`config.mk`:
```
export PLATFORM = asap7
export DESIGN_NAME = color_stabilizer
export DESIGN_NICKNAME = d
export VERILOG_FILES = /design/src/rtl/color_pkg.sv /design/src/rtl/color_debounce_ch.sv /design/src/rtl/color_stabilizer.sv
export SDC_FILE = /design/constraint.sdc
export NUM_CORES = 1
export LEC_CHECK = 0
export BUFFER_PORTS_ARGS = -buffer_cell BUFx2_ASAP7_75t_R
export CAP_MARGIN = 10
export CORE_ASPECT_RATIO = 1.75
export CORE_UTILIZATION = 40
export CORNER = BC
export DETAILED_ROUTE_END_ITERATION = 8
export GPL_ROUTABILITY_DRIVEN = 0
export HOLD_SLACK_MARGIN = 3.0
export SYNTH_ARGS = -nofsm -noshare
export SYNTH_HDL_FRONTEND = slang
export SYNTH_SLANG_ARGS = --single-unit
```
`constraint.sdc`:
```
# times in ps, capacitances in fF
create_clock -name clkus -period 340 [get_ports clkus]
set_input_delay 34 -clock clkus [delete_from_list [all_inputs] [get_ports clkus]]
set_output_delay 34 -clock clkus [all_outputs]
set_load 0.5 [all_outputs]
```
`src/rtl/color_pkg.sv`:
```
// Shared definitions for the colour stabiliser: colour codes, channel
// indices and the 2-bit colour type.
package color_pkg;

  typedef logic [1:0] color_t;

  localparam color_t COLOR_NONE  = 2'd0;
  localparam color_t COLOR_RED   = 2'd1;
  localparam color_t COLOR_GREEN = 2'd2;
  localparam color_t COLOR_BLUE  = 2'd3;

  localparam logic CH_OBJECT  = 1'b0;
  localparam logic CH_STATION = 1'b1;

endpackage

```
`src/rtl/color_debounce_ch.sv`:
```
// Per-channel colour debounce filter. On each sample tick the raw code is
// compared against a candidate; a candidate that repeats for the required
// number of consecutive ticks becomes the stable colour.
// Optional feature macro: COLOR_STABILIZER_HOLD_EN (dropping to NONE from a
// real colour then needs HOLD_COUNT samples instead of CONFIRM_COUNT).
module color_debounce_ch
  import color_pkg::*;
#(
  parameter int CONFIRM_COUNT = 3,
  parameter int HOLD_COUNT    = 8
) (
  input  logic   clkus_i,
  input  logic   rst_i,
  input  logic   tick_i,
  input  color_t sample_i,
  output color_t stable_o,
  output logic   valid_o,
  output logic   change_o,
  output color_t change_color_o
);

  localparam logic HOLD_EN =
`ifdef COLOR_STABILIZER_HOLD_EN
    1'b1;
`else
    1'b0;
`endif

  localparam logic [3:0] CONFIRM_RUN = 4'(CONFIRM_COUNT);
  localparam logic [3:0] HOLD_RUN    = 4'(HOLD_COUNT);

  color_t     cand_q, cand_d;
  logic [3:0] run_q, run_d;
  color_t     stable_q, stable_d;
  logic       valid_q, valid_d;
  logic [3:0] need_run;
  logic       change;

  // Candidate/run update and accept decision, evaluated only on a tick.
  always_comb begin
    cand_d   = cand_q;
    run_d    = run_q;
    stable_d = stable_q;
    valid_d  = valid_q;
    need_run = CONFIRM_RUN;
    change   = 1'b0;
    if (tick_i) begin
      if (sample_i == cand_q) begin
        if (run_q != 4'hF) begin
          run_d = run_q + 4'd1;
        end
      end else begin
        cand_d = sample_i;
        run_d  = 4'd1;
      end
      // Dropouts to NONE from a real colour wait longer when hold is built in.
      if (HOLD_EN && (cand_d == COLOR_NONE) && (stable_q != COLOR_NONE)) begin
        need_run = HOLD_RUN;
      end
      if ((run_d == need_run) && (cand_d != stable_q)) begin
        stable_d = cand_d;
        valid_d  = 1'b1;
        change   = 1'b1;
      end
    end
  end

  // Filter state registers.
  always_ff @(posedge clkus_i) begin
    if (rst_i) begin
      cand_q   <= COLOR_NONE;
      run_q    <= 4'd0;
      stable_q <= COLOR_NONE;
      valid_q  <= 1'b0;
    end else begin
      cand_q   <= cand_d;
      run_q    <= run_d;
      stable_q <= stable_d;
      valid_q  <= valid_d;
    end
  end

  // The strobe and its colour are combinational so the pending slot is
  // loaded on the same edge that updates the stable colour.
  assign stable_o       = stable_q;
  assign valid_o        = valid_q;
  assign change_o       = change;
  assign change_color_o = cand_d;

endmodule

```
`src/rtl/color_stabilizer.sv`:
```
// Colour stabiliser: periodic sampling of the object and station colour
// codes, per-channel debounce, and a one-slot-per-channel change event queue
// handed to Core through a valid/ack handshake (object has priority).
// Optional feature macro: COLOR_STABILIZER_HOLD_EN.
module color_stabilizer
  import color_pkg::*;
#(
  parameter int SAMPLE_PERIOD = 8000,
  parameter int CONFIRM_COUNT = 3,
  parameter int HOLD_COUNT    = 8
) (
  input  logic       clkus,
  input  logic       rst,
  input  logic [1:0] object_color_in,
  input  logic [1:0] station_color_in,
  output logic [1:0] object_color,
  output logic [1:0] station_color,
  output logic       object_valid,
  output logic       station_valid,
  output logic       evt_valid,
  output logic       evt_channel,
  output logic [1:0] evt_color,
  input  logic       evt_ack,
  output logic       evt_overrun
);

  localparam int CNT_W = (SAMPLE_PERIOD > 1) ? $clog2(SAMPLE_PERIOD) : 1;
  localparam logic [CNT_W-1:0] CNT_LAST = CNT_W'(SAMPLE_PERIOD - 1);

  logic [CNT_W-1:0] cnt_q, cnt_d;
  logic             tick;

  color_t raw          [2];
  color_t stable       [2];
  color_t change_color [2];
  color_t pcol_vec     [2];
  logic [1:0] valid_vec;
  logic [1:0] change_vec;
  logic [1:0] pend_vec;
  logic [1:0] ovr_hit;

  logic evt_valid_q, evt_valid_d;
  logic sel_q, sel_d;
  logic ovr_q, ovr_d;
  logic ack_fire;

  // Sample counter wraps at SAMPLE_PERIOD-1; the tick marks the last count.
  always_comb begin
    tick  = (cnt_q == CNT_LAST);
    cnt_d = tick ? '0 : cnt_q + 1'b1;
  end

  // Sample counter register.
  always_ff @(posedge clkus) begin
    if (rst) begin
      cnt_q <= '0;
    end else begin
      cnt_q <= cnt_d;
    end
  end

  assign raw[CH_OBJECT]  = object_color_in;
  assign raw[CH_STATION] = station_color_in;
  assign ack_fire        = evt_valid_q & evt_ack;

  genvar gi;
  generate
    for (gi = 0; gi < 2; gi++) begin : g_ch
      color_t pcol_q, pcol_d;
      logic   pend_q, pend_d;
      logic   clr;
      logic   hit;

      color_debounce_ch #(
        .CONFIRM_COUNT(CONFIRM_COUNT),
        .HOLD_COUNT   (HOLD_COUNT)
      ) u_debounce (
        .clkus_i       (clkus),
        .rst_i         (rst),
        .tick_i        (tick),
        .sample_i      (raw[gi]),
        .stable_o      (stable[gi]),
        .valid_o       (valid_vec[gi]),
        .change_o      (change_vec[gi]),
        .change_color_o(change_color[gi])
      );

      // Pending slot: latest change wins; an unacked overwrite flags overrun.
      always_comb begin
        clr    = ack_fire && (sel_q == 1'(gi));
        pend_d = pend_q;
        pcol_d = pcol_q;
        hit    = 1'b0;
        if (change_vec[gi]) begin
          pend_d = 1'b1;
          pcol_d = change_color[gi];
          hit    = pend_q && !clr;
        end else if (clr) begin
          pend_d = 1'b0;
        end
      end

      // Pending slot registers.
      always_ff @(posedge clkus) begin
        if (rst) begin
          pend_q <= 1'b0;
          pcol_q <= COLOR_NONE;
        end else begin
          pend_q <= pend_d;
          pcol_q <= pcol_d;
        end
      end

      assign pend_vec[gi] = pend_q;
      assign pcol_vec[gi] = pcol_q;
      assign ovr_hit[gi]  = hit;
    end
  endgenerate

  // Arbiter: latch a selection when idle, hold it until acknowledged.
  always_comb begin
    evt_valid_d = evt_valid_q;
    sel_d       = sel_q;
    ovr_d       = ovr_q | (|ovr_hit);
    if (evt_valid_q) begin
      if (evt_ack) begin
        evt_valid_d = 1'b0;
      end
    end else if (|pend_vec) begin
      evt_valid_d = 1'b1;
      sel_d       = pend_vec[CH_OBJECT] ? CH_OBJECT : CH_STATION;
    end
  end

  // Handshake, selection and sticky overrun registers.
  always_ff @(posedge clkus) begin
    if (rst) begin
      evt_valid_q <= 1'b0;
      sel_q       <= 1'b0;
      ovr_q       <= 1'b0;
    end else begin
      evt_valid_q <= evt_valid_d;
      sel_q       <= sel_d;
      ovr_q       <= ovr_d;
    end
  end

  assign object_color  = stable[CH_OBJECT];
  assign station_color = stable[CH_STATION];
  assign object_valid  = valid_vec[CH_OBJECT];
  assign station_valid = valid_vec[CH_STATION];
  assign evt_valid     = evt_valid_q;
  assign evt_channel   = sel_q;
  assign evt_color     = evt_valid_q ? pcol_vec[sel_q] : COLOR_NONE;
  assign evt_overrun   = ovr_q;

endmodule

```
* Word level (Yosys, flattened, before mapping)
Index checks and enable logic that the tools add are counted.
W data, S select, Z words.
** Word-level totals
- Register bits :: 40
- Input port bits :: 7
- Output and inout port bits :: 11
- Word-level logic and storage cells :: 80
** Operators by class
- Add/sub/neg operators :: 3
- $lt $le $gt $ge :: 1
- Eq/ne operators :: 9
- Muxes and demuxes :: 30
- Bitwise logic cells :: 5
- Reductions and logical operators :: 16
** Operators with widths (count)
- $mux W4 :: 6
- $mux W2 :: 10
- $mux W1 :: 14
- $add A13 B1 Y13 const B :: 1
- $eq A13 B13 Y1 const B :: 1
- $add A4 B1 Y4 const B :: 2
- $eq A4 B2 Y1 const B :: 2
- $ne A4 B4 Y1 const B :: 2
- $logic_and A1 B1 Y1 :: 6
- $reduce_and A2 Y1 :: 3
- $reduce_or A2 Y1 :: 3
- $eq A2 B2 Y1 :: 2
- $ne A2 B2 Y1 :: 2
- $reduce_bool A2 Y1 :: 2
- $ge A2 B2 Y1 const B :: 1
- $logic_not A1 Y1 :: 2
- $not A1 Y1 :: 2
- $not A1 Y2 :: 1
- $and A1 B1 Y1 :: 1
- $or A1 B1 Y1 :: 1

* Logic depth before layout (Yosys ltp)
Gate-level depths: netlist of the first run.
- Depth after elaboration :: 11
- Depth in mapped cells :: 6
- Gate-level depth less buffers :: 4

* Cells and area by module
A second synthesis of the first run with hierarchy kept.
** Unflattened totals
- Cells, all modules :: 211
- Area total of the unflattened synthesis :: 28.518 µm²
** Modules (own cells, without submodules)
- color_debounce_ch :: instances 2, cells each 54, area each 7.246 µm², seq. area each 2.624 µm²
- color_stabilizer :: instances 1, cells each 103, area each 14.026 µm², seq. area each 6.415 µm²

* Worst setup path after synthesis of the first run
Ideal clock, no wire load.
- Kind :: reg2reg
- Start point :: register cnt_q[0]
- End point :: register g_ch[0].pcol_q[0]
- Setup time :: 14.1 ps
- Arrival :: 204.2 ps
- Required time :: 325.9 ps
- Path slack :: 121.7 ps
- Stages on the path, launching flop included :: 7
- Path buffers :: 2
- Clock period less this slack :: 218.3 ps
- Cells stage by stage :: DFFHQNx1 OR5x2 OR5x1 BUFx6f BUFx12f OR5x1 OAI21x1
** Between the ends
- Cells in the longest elaborated chain, start to end :: 2
- Elaborated cells on any way between the ends :: 3
- Those cells by class :: eq/ne (1); mux (2)
** RTL lines
- start, declared :: line color_stabilizer.sv:30 : logic [CNT_W-1:0] cnt_q, cnt_d;
- start signal, assigned :: line color_stabilizer.sv:58 : cnt_q <= cnt_d;
- $eq A13 B13 Y1 * :: line color_stabilizer.sv:49 : tick = (cnt_q == CNT_LAST);
- $mux W2 / $mux W1 (equally long branches) :: line color_debounce_ch.sv:47 : if (tick_i) begin
- end signal, assigned :: line color_stabilizer.sv:110 : pcol_q <= pcol_d;
- end, declared :: line color_stabilizer.sv:69 : color_t pcol_q, pcol_d;
Mark *: on every way between the ends. The rest lies on a longest branch, timed or not.
A chain may end at the register's enable or synchronous reset.

* Final worst setup path of the first run
- Start point :: register cnt_q[0]
- End point :: register g_ch[1].u_debounce.stable_q[1]
** Between the ends
- Cells in the longest elaborated chain, start to end :: 2
** RTL lines
- $eq A13 B13 Y1 :: line color_stabilizer.sv:49
- $reduce_and A2 Y1 (no line)
- end signal, assigned :: line color_debounce_ch.sv:78 : stable_q <= stable_d;
- end, declared :: line color_debounce_ch.sv:34 : color_t stable_q, stable_d;
No other way between the ends.

==> results of run 1 <==
-- metrics by stage --
step           cell area (sq um)  hold WS (ps)
2_1_floorplan               29.6          34.9
3_3_place_gp                32.3          36.8
6_report                    33.1          6.82
3_5_place_dp                32.3          36.7
4_1_cts                     33.1          6.90
5_1_grt                     33.1          6.91
-- final cells by class --
type | instances | area [sq um]
Multi-Input combinational cell | 136 | 16.0
Fill cell | 398 | 38.0
Sequential cell | 40 | 11.7
Clock inverter | 1 | 0.0729
Tap cell | 82 | 2.39
Clock buffer | 7 | 0.744
Timing Repair Buffer | 19 | 1.41
Inverter | 20 | 0.875
-- synthesized netlist by cell type, drive strengths merged --
cell type | instances | area, sq um
AND2 | 5 | 0.437
AND3 | 13 | 1.14
AND5 | 3 | 0.350
AO21 | 3 | 0.262
AO211 | 2 | 0.467
AO31 | 2 | 0.467
AOI21 | 4 | 0.467
AOI211 | 11 | 1.92
BUF | 11 | 1.09
DFFHQN | 40 | 11.7
INV | 20 | 0.875
NAND2 | 16 | 1.40
NAND3 | 2 | 0.321
NOR2 | 3 | 0.262
NOR3 | 2 | 0.452
OA21 | 2 | 0.204
OA211 | 11 | 1.28
OAI21 | 12 | 1.40
OR2 | 9 | 0.787
OR3 | 10 | 0.875
OR4 | 7 | 0.714
OR5 | 7 | 0.831
XNOR2 | 5 | 0.802
XOR2 | 7 | 1.12
-- worst min path at each step --
stage / startpoint / to / slack (ps) / cells after the start
2_1_floorplan: evt_ack / evt_valid / 35 / 1
3_3_place_gp: g_ch[1].u_debounce.valid_o / g_ch[1].u_debounce.valid_o / 37 / 1
3_5_place_dp: g_ch[1].u_debounce.valid_o / g_ch[1].u_debounce.valid_o / 37 / 1
4_1_cts: evt_ack / evt_valid / 7 / 2
5_1_grt: evt_ack / evt_valid / 7 / 2
6_report: evt_ack / evt_valid / 7 / 2
-- logic make-up (layout without fill, tap and decap cells) --
group	count (synthesis)	after routing	synth area share, %
compound gates	47	47	21.9
xor+xnor	12	12	6.50
buf+inv	31	47	6.65
flops	40	40	39.4
simple gates	77	77	25.6
-- where the power goes --
part / internal [W] / total [W] / switching [W]
sequential: 0.000178 / 0.000180 / 0.00000176
clock: 0.0000510 / 0.000111 / 0.0000598
combinational: 0.00000729 / 0.0000165 / 0.00000919
total: 0.000236 / 0.000307 / 0.0000707
-- worst max-delay path, delay by kind of cell, from the launching register on --
family           cells  cell delay (ps)
AO/OA/AOI/OAI        1               14
flip-flops           1               52
AND/OR/NAND/NOR      3              189
-- sequential cells by signal (all words and copies together), names as in the netlist --
name,count
cnt_q,13
evt_channel,1
evt_overrun,1
evt_valid,1
g_ch.pcol_q,4
g_ch.pend_q,2
g_ch.u_debounce.cand_q,4
g_ch.u_debounce.run_q,8
g_ch.u_debounce.stable_o,4
g_ch.u_debounce.valid_o,2
-- routing by layer --
layer,track usage (%),share of wire (%),vias to the layer above
M1,-,-,762
M2,9.96,37,964
M3,11.1,54,45
M4,1.78,4.1,19
M5,2.59,4.5,0
M6,0,0,0
M7,0,0,-
==> run metrics, run 1 <==
LEAKAGE=18.9 nW; DR WL M4=18 um; CTS Buf Count=5; Final ANT Viol Nets=0; CP Max Fanout=19; RSZ-0062 raised after global routing=no; Tmin final=271 ps; FF-to-FF Start=cnt_q[0]; largest net degree at the start of global routing=21; First-pass DRT Iterations=2; hpwl dp=337 um; Core Region=71.1 sq um; setup TNS=0 ps; DP Cell Count=297; die height=13.4 um; final worst slack=69.0 ps; share of cells above drive strength 1=32.3%; Crit. Startpoint=cnt_q[0]; CTS root buffer=BUFx4; max-cap violations=0; critical path's largest stage delay=81 ps; Mapped Cells=207; kind of critical path=reg -> reg; clk sinks=40; max-slew violations=0; Util after Layout=46.6%; Critical-path top delay cell=OR5x1; Clk pin slew, worst setup/hold paths=18 ps; GR Overflow Total=0; I/O Buffers=17; Worst Skew=2.63 ps; Mean Syn Cell Area=0.143 sq um; Worst R2R Path Depth=4; relative slew slack=62.5%; Yosys cell types=29; Tot Pwr=0.000307 W; most common cell after layout, fill and taps aside=DFFHQNx1; die footprint=114 sq um; Startpoint Class=register; CTS H-tree lvls=2; class of the worst hold path=in -> reg; M3 WL post-DR=240 um; DP Worst Slack=75.6 ps; Post-CTS Setup Bufs=0; Cell Pwr Density=9270 nW/um^2; sequential share of the synthesized area=39.4%; post-route insts no fill=305; M2 wire length=164 um; vias in the first global route=1714; I/O pins=18; endpoint class of the critical path=register; CTS tree=done; synth warn=1; synthesized flop and latch total=40; Max clock buf depth=2; Setup-failing EPs final=0; syn nets=214; most frequent cells in the layout=DFFHQNx1 (40), INVx1 (20), BUFx2 (17); Clk Latency, worst-skew pair=42 ps; # DRC=0; Resized Gates After CTS=0; Die W=8.50 um; reg2reg end=g_ch[1].u_debounce.stable_o[1]; Nets=229; Total Routed Length=444 um; wire per inst=1.46 um; Global Route Usage Sum=5.22%; Mapped Area=29.6 sq um; arrival time worst endpoint=300 ps; synthesis-to-finish area growth=11.9%; final hold vios=0; Starting Density=41.6%; first-pass GRT wire length=746 um; Critical Path RT=369 ps; crit-path cells=OR5x2 > OR5x1 > OR4x1 > AOI211x1; Max Clk Rate=3690 MHz; vias=1790; CTS Hold Bufs=0; R2R setup slack=69 ps; vias per cell=5.87; status=completed; initial DRC count=22; Period Utilization, post-route=79.7%; worst setup path endpoint=g_ch[1].u_debounce.stable_o[1]; Least-Margin Pin Slew=120 ps; # diodes=0; num rows=41; Worst IR Drop VDD=2440 uV
(Power assumes the default switching activity.)
==> inputs of run 2 (changes only) <==
- clock period: 340 -> 240 ps (I/O delays scaled with it)
==> run 2 against run 1 <==
Net effect: fmax increased by 22%; global-route usage up 0.32 points; critical path depth increased by 1; flip-flop and latch count is the same; register-to-register slack got worse by 51 ps; setup slack worse by 51 ps; sequential power grew 41%; final area rose by 1.2%.
==> run metrics, run 2 (synthesized netlist as in run 1, its figures left out) <==
status=completed; Clk Latency, worst-skew pair=42 ps; hold path endpoint=g_ch[0].u_debounce.cand_q[1]; largest net degree at the start of global routing=21; class of the worst hold path=in -> reg; Max Clk Rate=4510 MHz; Biggest register=cnt_q; vias=1827; wire per inst=1.50 um; max-slew violations=0; vias per cell=5.93; area occupied by multi-input gates=16.0 sq um; CTS Buf Count=5; Die W=8.50 um; Hold Crit Start=object_color_in[1]; max-cap violations=0; Nets=233; num rows=41; Final ANT Viol Nets=0; vias in the first global route=1842; I/O pins=18; DP Worst Slack=19.6 ps; filler instances=394; Critical Path RT=272 ps; LEAKAGE=19.5 nW; Period Utilization, post-route=92.5%; most frequent cells in the layout=DFFHQNx1 (40), INVx1 (20), BUFx2 (19); First-pass DRT Iterations=3; Worst Skew=2.83 ps; # diodes=0; reg2reg end=g_ch[0].pcol_q[1]; Clk pin slew, worst setup/hold paths=17 ps; CP Max Fanout=19; Setup-failing EPs final=0; Register Area=11.7 sq um; RSZ-0062 raised after global routing=no; Max clock buf depth=2; # DRC=0; DP Cell Count=300; die footprint=114 sq um; clk sinks=40; CTS tree=done; biggest regs=cnt_q (13), g_ch.u_debounce.run_q (8); Crit. Startpoint=cnt_q[0]; arrival time worst endpoint=254 ps; GR Overflow Total=0; CTS root buffer=BUFx4; die height=13.4 um; WHS Path Cells=2; hpwl dp=347 um; share of cells above drive strength 1=33.2%; endpoint class of the critical path=register; Core Region=71.1 sq um; FF-to-FF Start=cnt_q[0]; Starting Density=41.6%; synthesis-to-finish area growth=13.3%; Worst IR Drop VDD=2860 uV; most common cell after layout, fill and taps aside=DFFHQNx1; setup TNS=0 ps; Total Routed Length=461 um; Cell Pwr Density=13200 nW/um^2; relative slew slack=77.1%; Resized Gates After CTS=0; Worst R2R Path Depth=5; Startpoint Class=register; final hold vios=0; initial DRC count=31; I/O Buffers=17; post-route insts no fill=308; Least-Margin Pin Slew=73.4 ps; R2R setup slack=18 ps; max FFs per register=13; final worst slack=18.1 ps; first-pass GRT wire length=791 um; Global Route Usage Sum=5.54%; Tmin final=222 ps; kind of critical path=reg -> reg; CTS H-tree lvls=2
==> run 2: area by class of cell <==
cell class / instances / share of cell area, %
clock buffers: 7 / 2.44
inverters: 20 / 2.61
multi-input cells: 136 / 47.6
flip-flops and latches: 40 / 34.8
well taps: 82 / 7.13
repair buffers: 23 / 5.39
==> run 2: how the worst max path moves through the flow <==
| stage | end | slack (ps) | cells past startpoint |
|---|---|---|---|
| 6_report | g_ch[0].pcol_q[1] | 18 | 5 |
| 5_1_grt | g_ch[0].pcol_q[1] | 13 | 5 |
| 2_1_floorplan | g_ch[0].pcol_q[0] | 22 | 6 |
| 3_5_place_dp | g_ch[0].pcol_q[1] | 20 | 5 |
| 4_1_cts | g_ch[0].pcol_q[1] | 19 | 5 |
| 3_3_place_gp | g_ch[0].pcol_q[1] | 22 | 5 |
==> run 2: metal layers <==
metal  track usage (%)  vias to the layer above  routed length, um
M7                   0                        -                  0
M6                   0                        0                  0
M5                2.66                        0                 19
M4                1.86                       22                 20
M3                12.1                       41                256
M2                10.3                      995                165
M1                   -                      769                  -
==> run 2: timing repair <==
item | in CTS | in global routing
setup buffers | 0 | 0
hold buffers | 1 | 0
endpoints found under the hold margin | 1 | 0
==> run 2: worst max-delay path, cell delays in order (launching register included) <==
cell and delay [ps]:
DFFHQNx1 52, OR5x2 41, OR5x1 42, BUFx6f 24
OR5x1 42, OAI21x1 8
==> run 2: where the power goes <==
part	total, W	internal, W	switching [W]
combinational	0.0000261	0.0000118	0.0000143
clock	0.000163	0.0000833	0.0000799
sequential	0.000254	0.000252	0.00000176
==> run 2: stage by stage <==
stage | total power [W] | hold WS (ps) | area [sq um] | util, %
after floorplan | 0.000282 | 24.9 | 29.6 | -
after global placement | 0.000289 | 36.6 | 32.6 | 45.9
after detailed placement | 0.000289 | 37.0 | 32.6 | 45.9
after CTS | 0.000447 | 4.72 | 33.5 | 47.1
after global routing | 0.000455 | 3.67 | 33.5 | 47.1
final | 0.000443 | 5.42 | 33.5 | 47.1
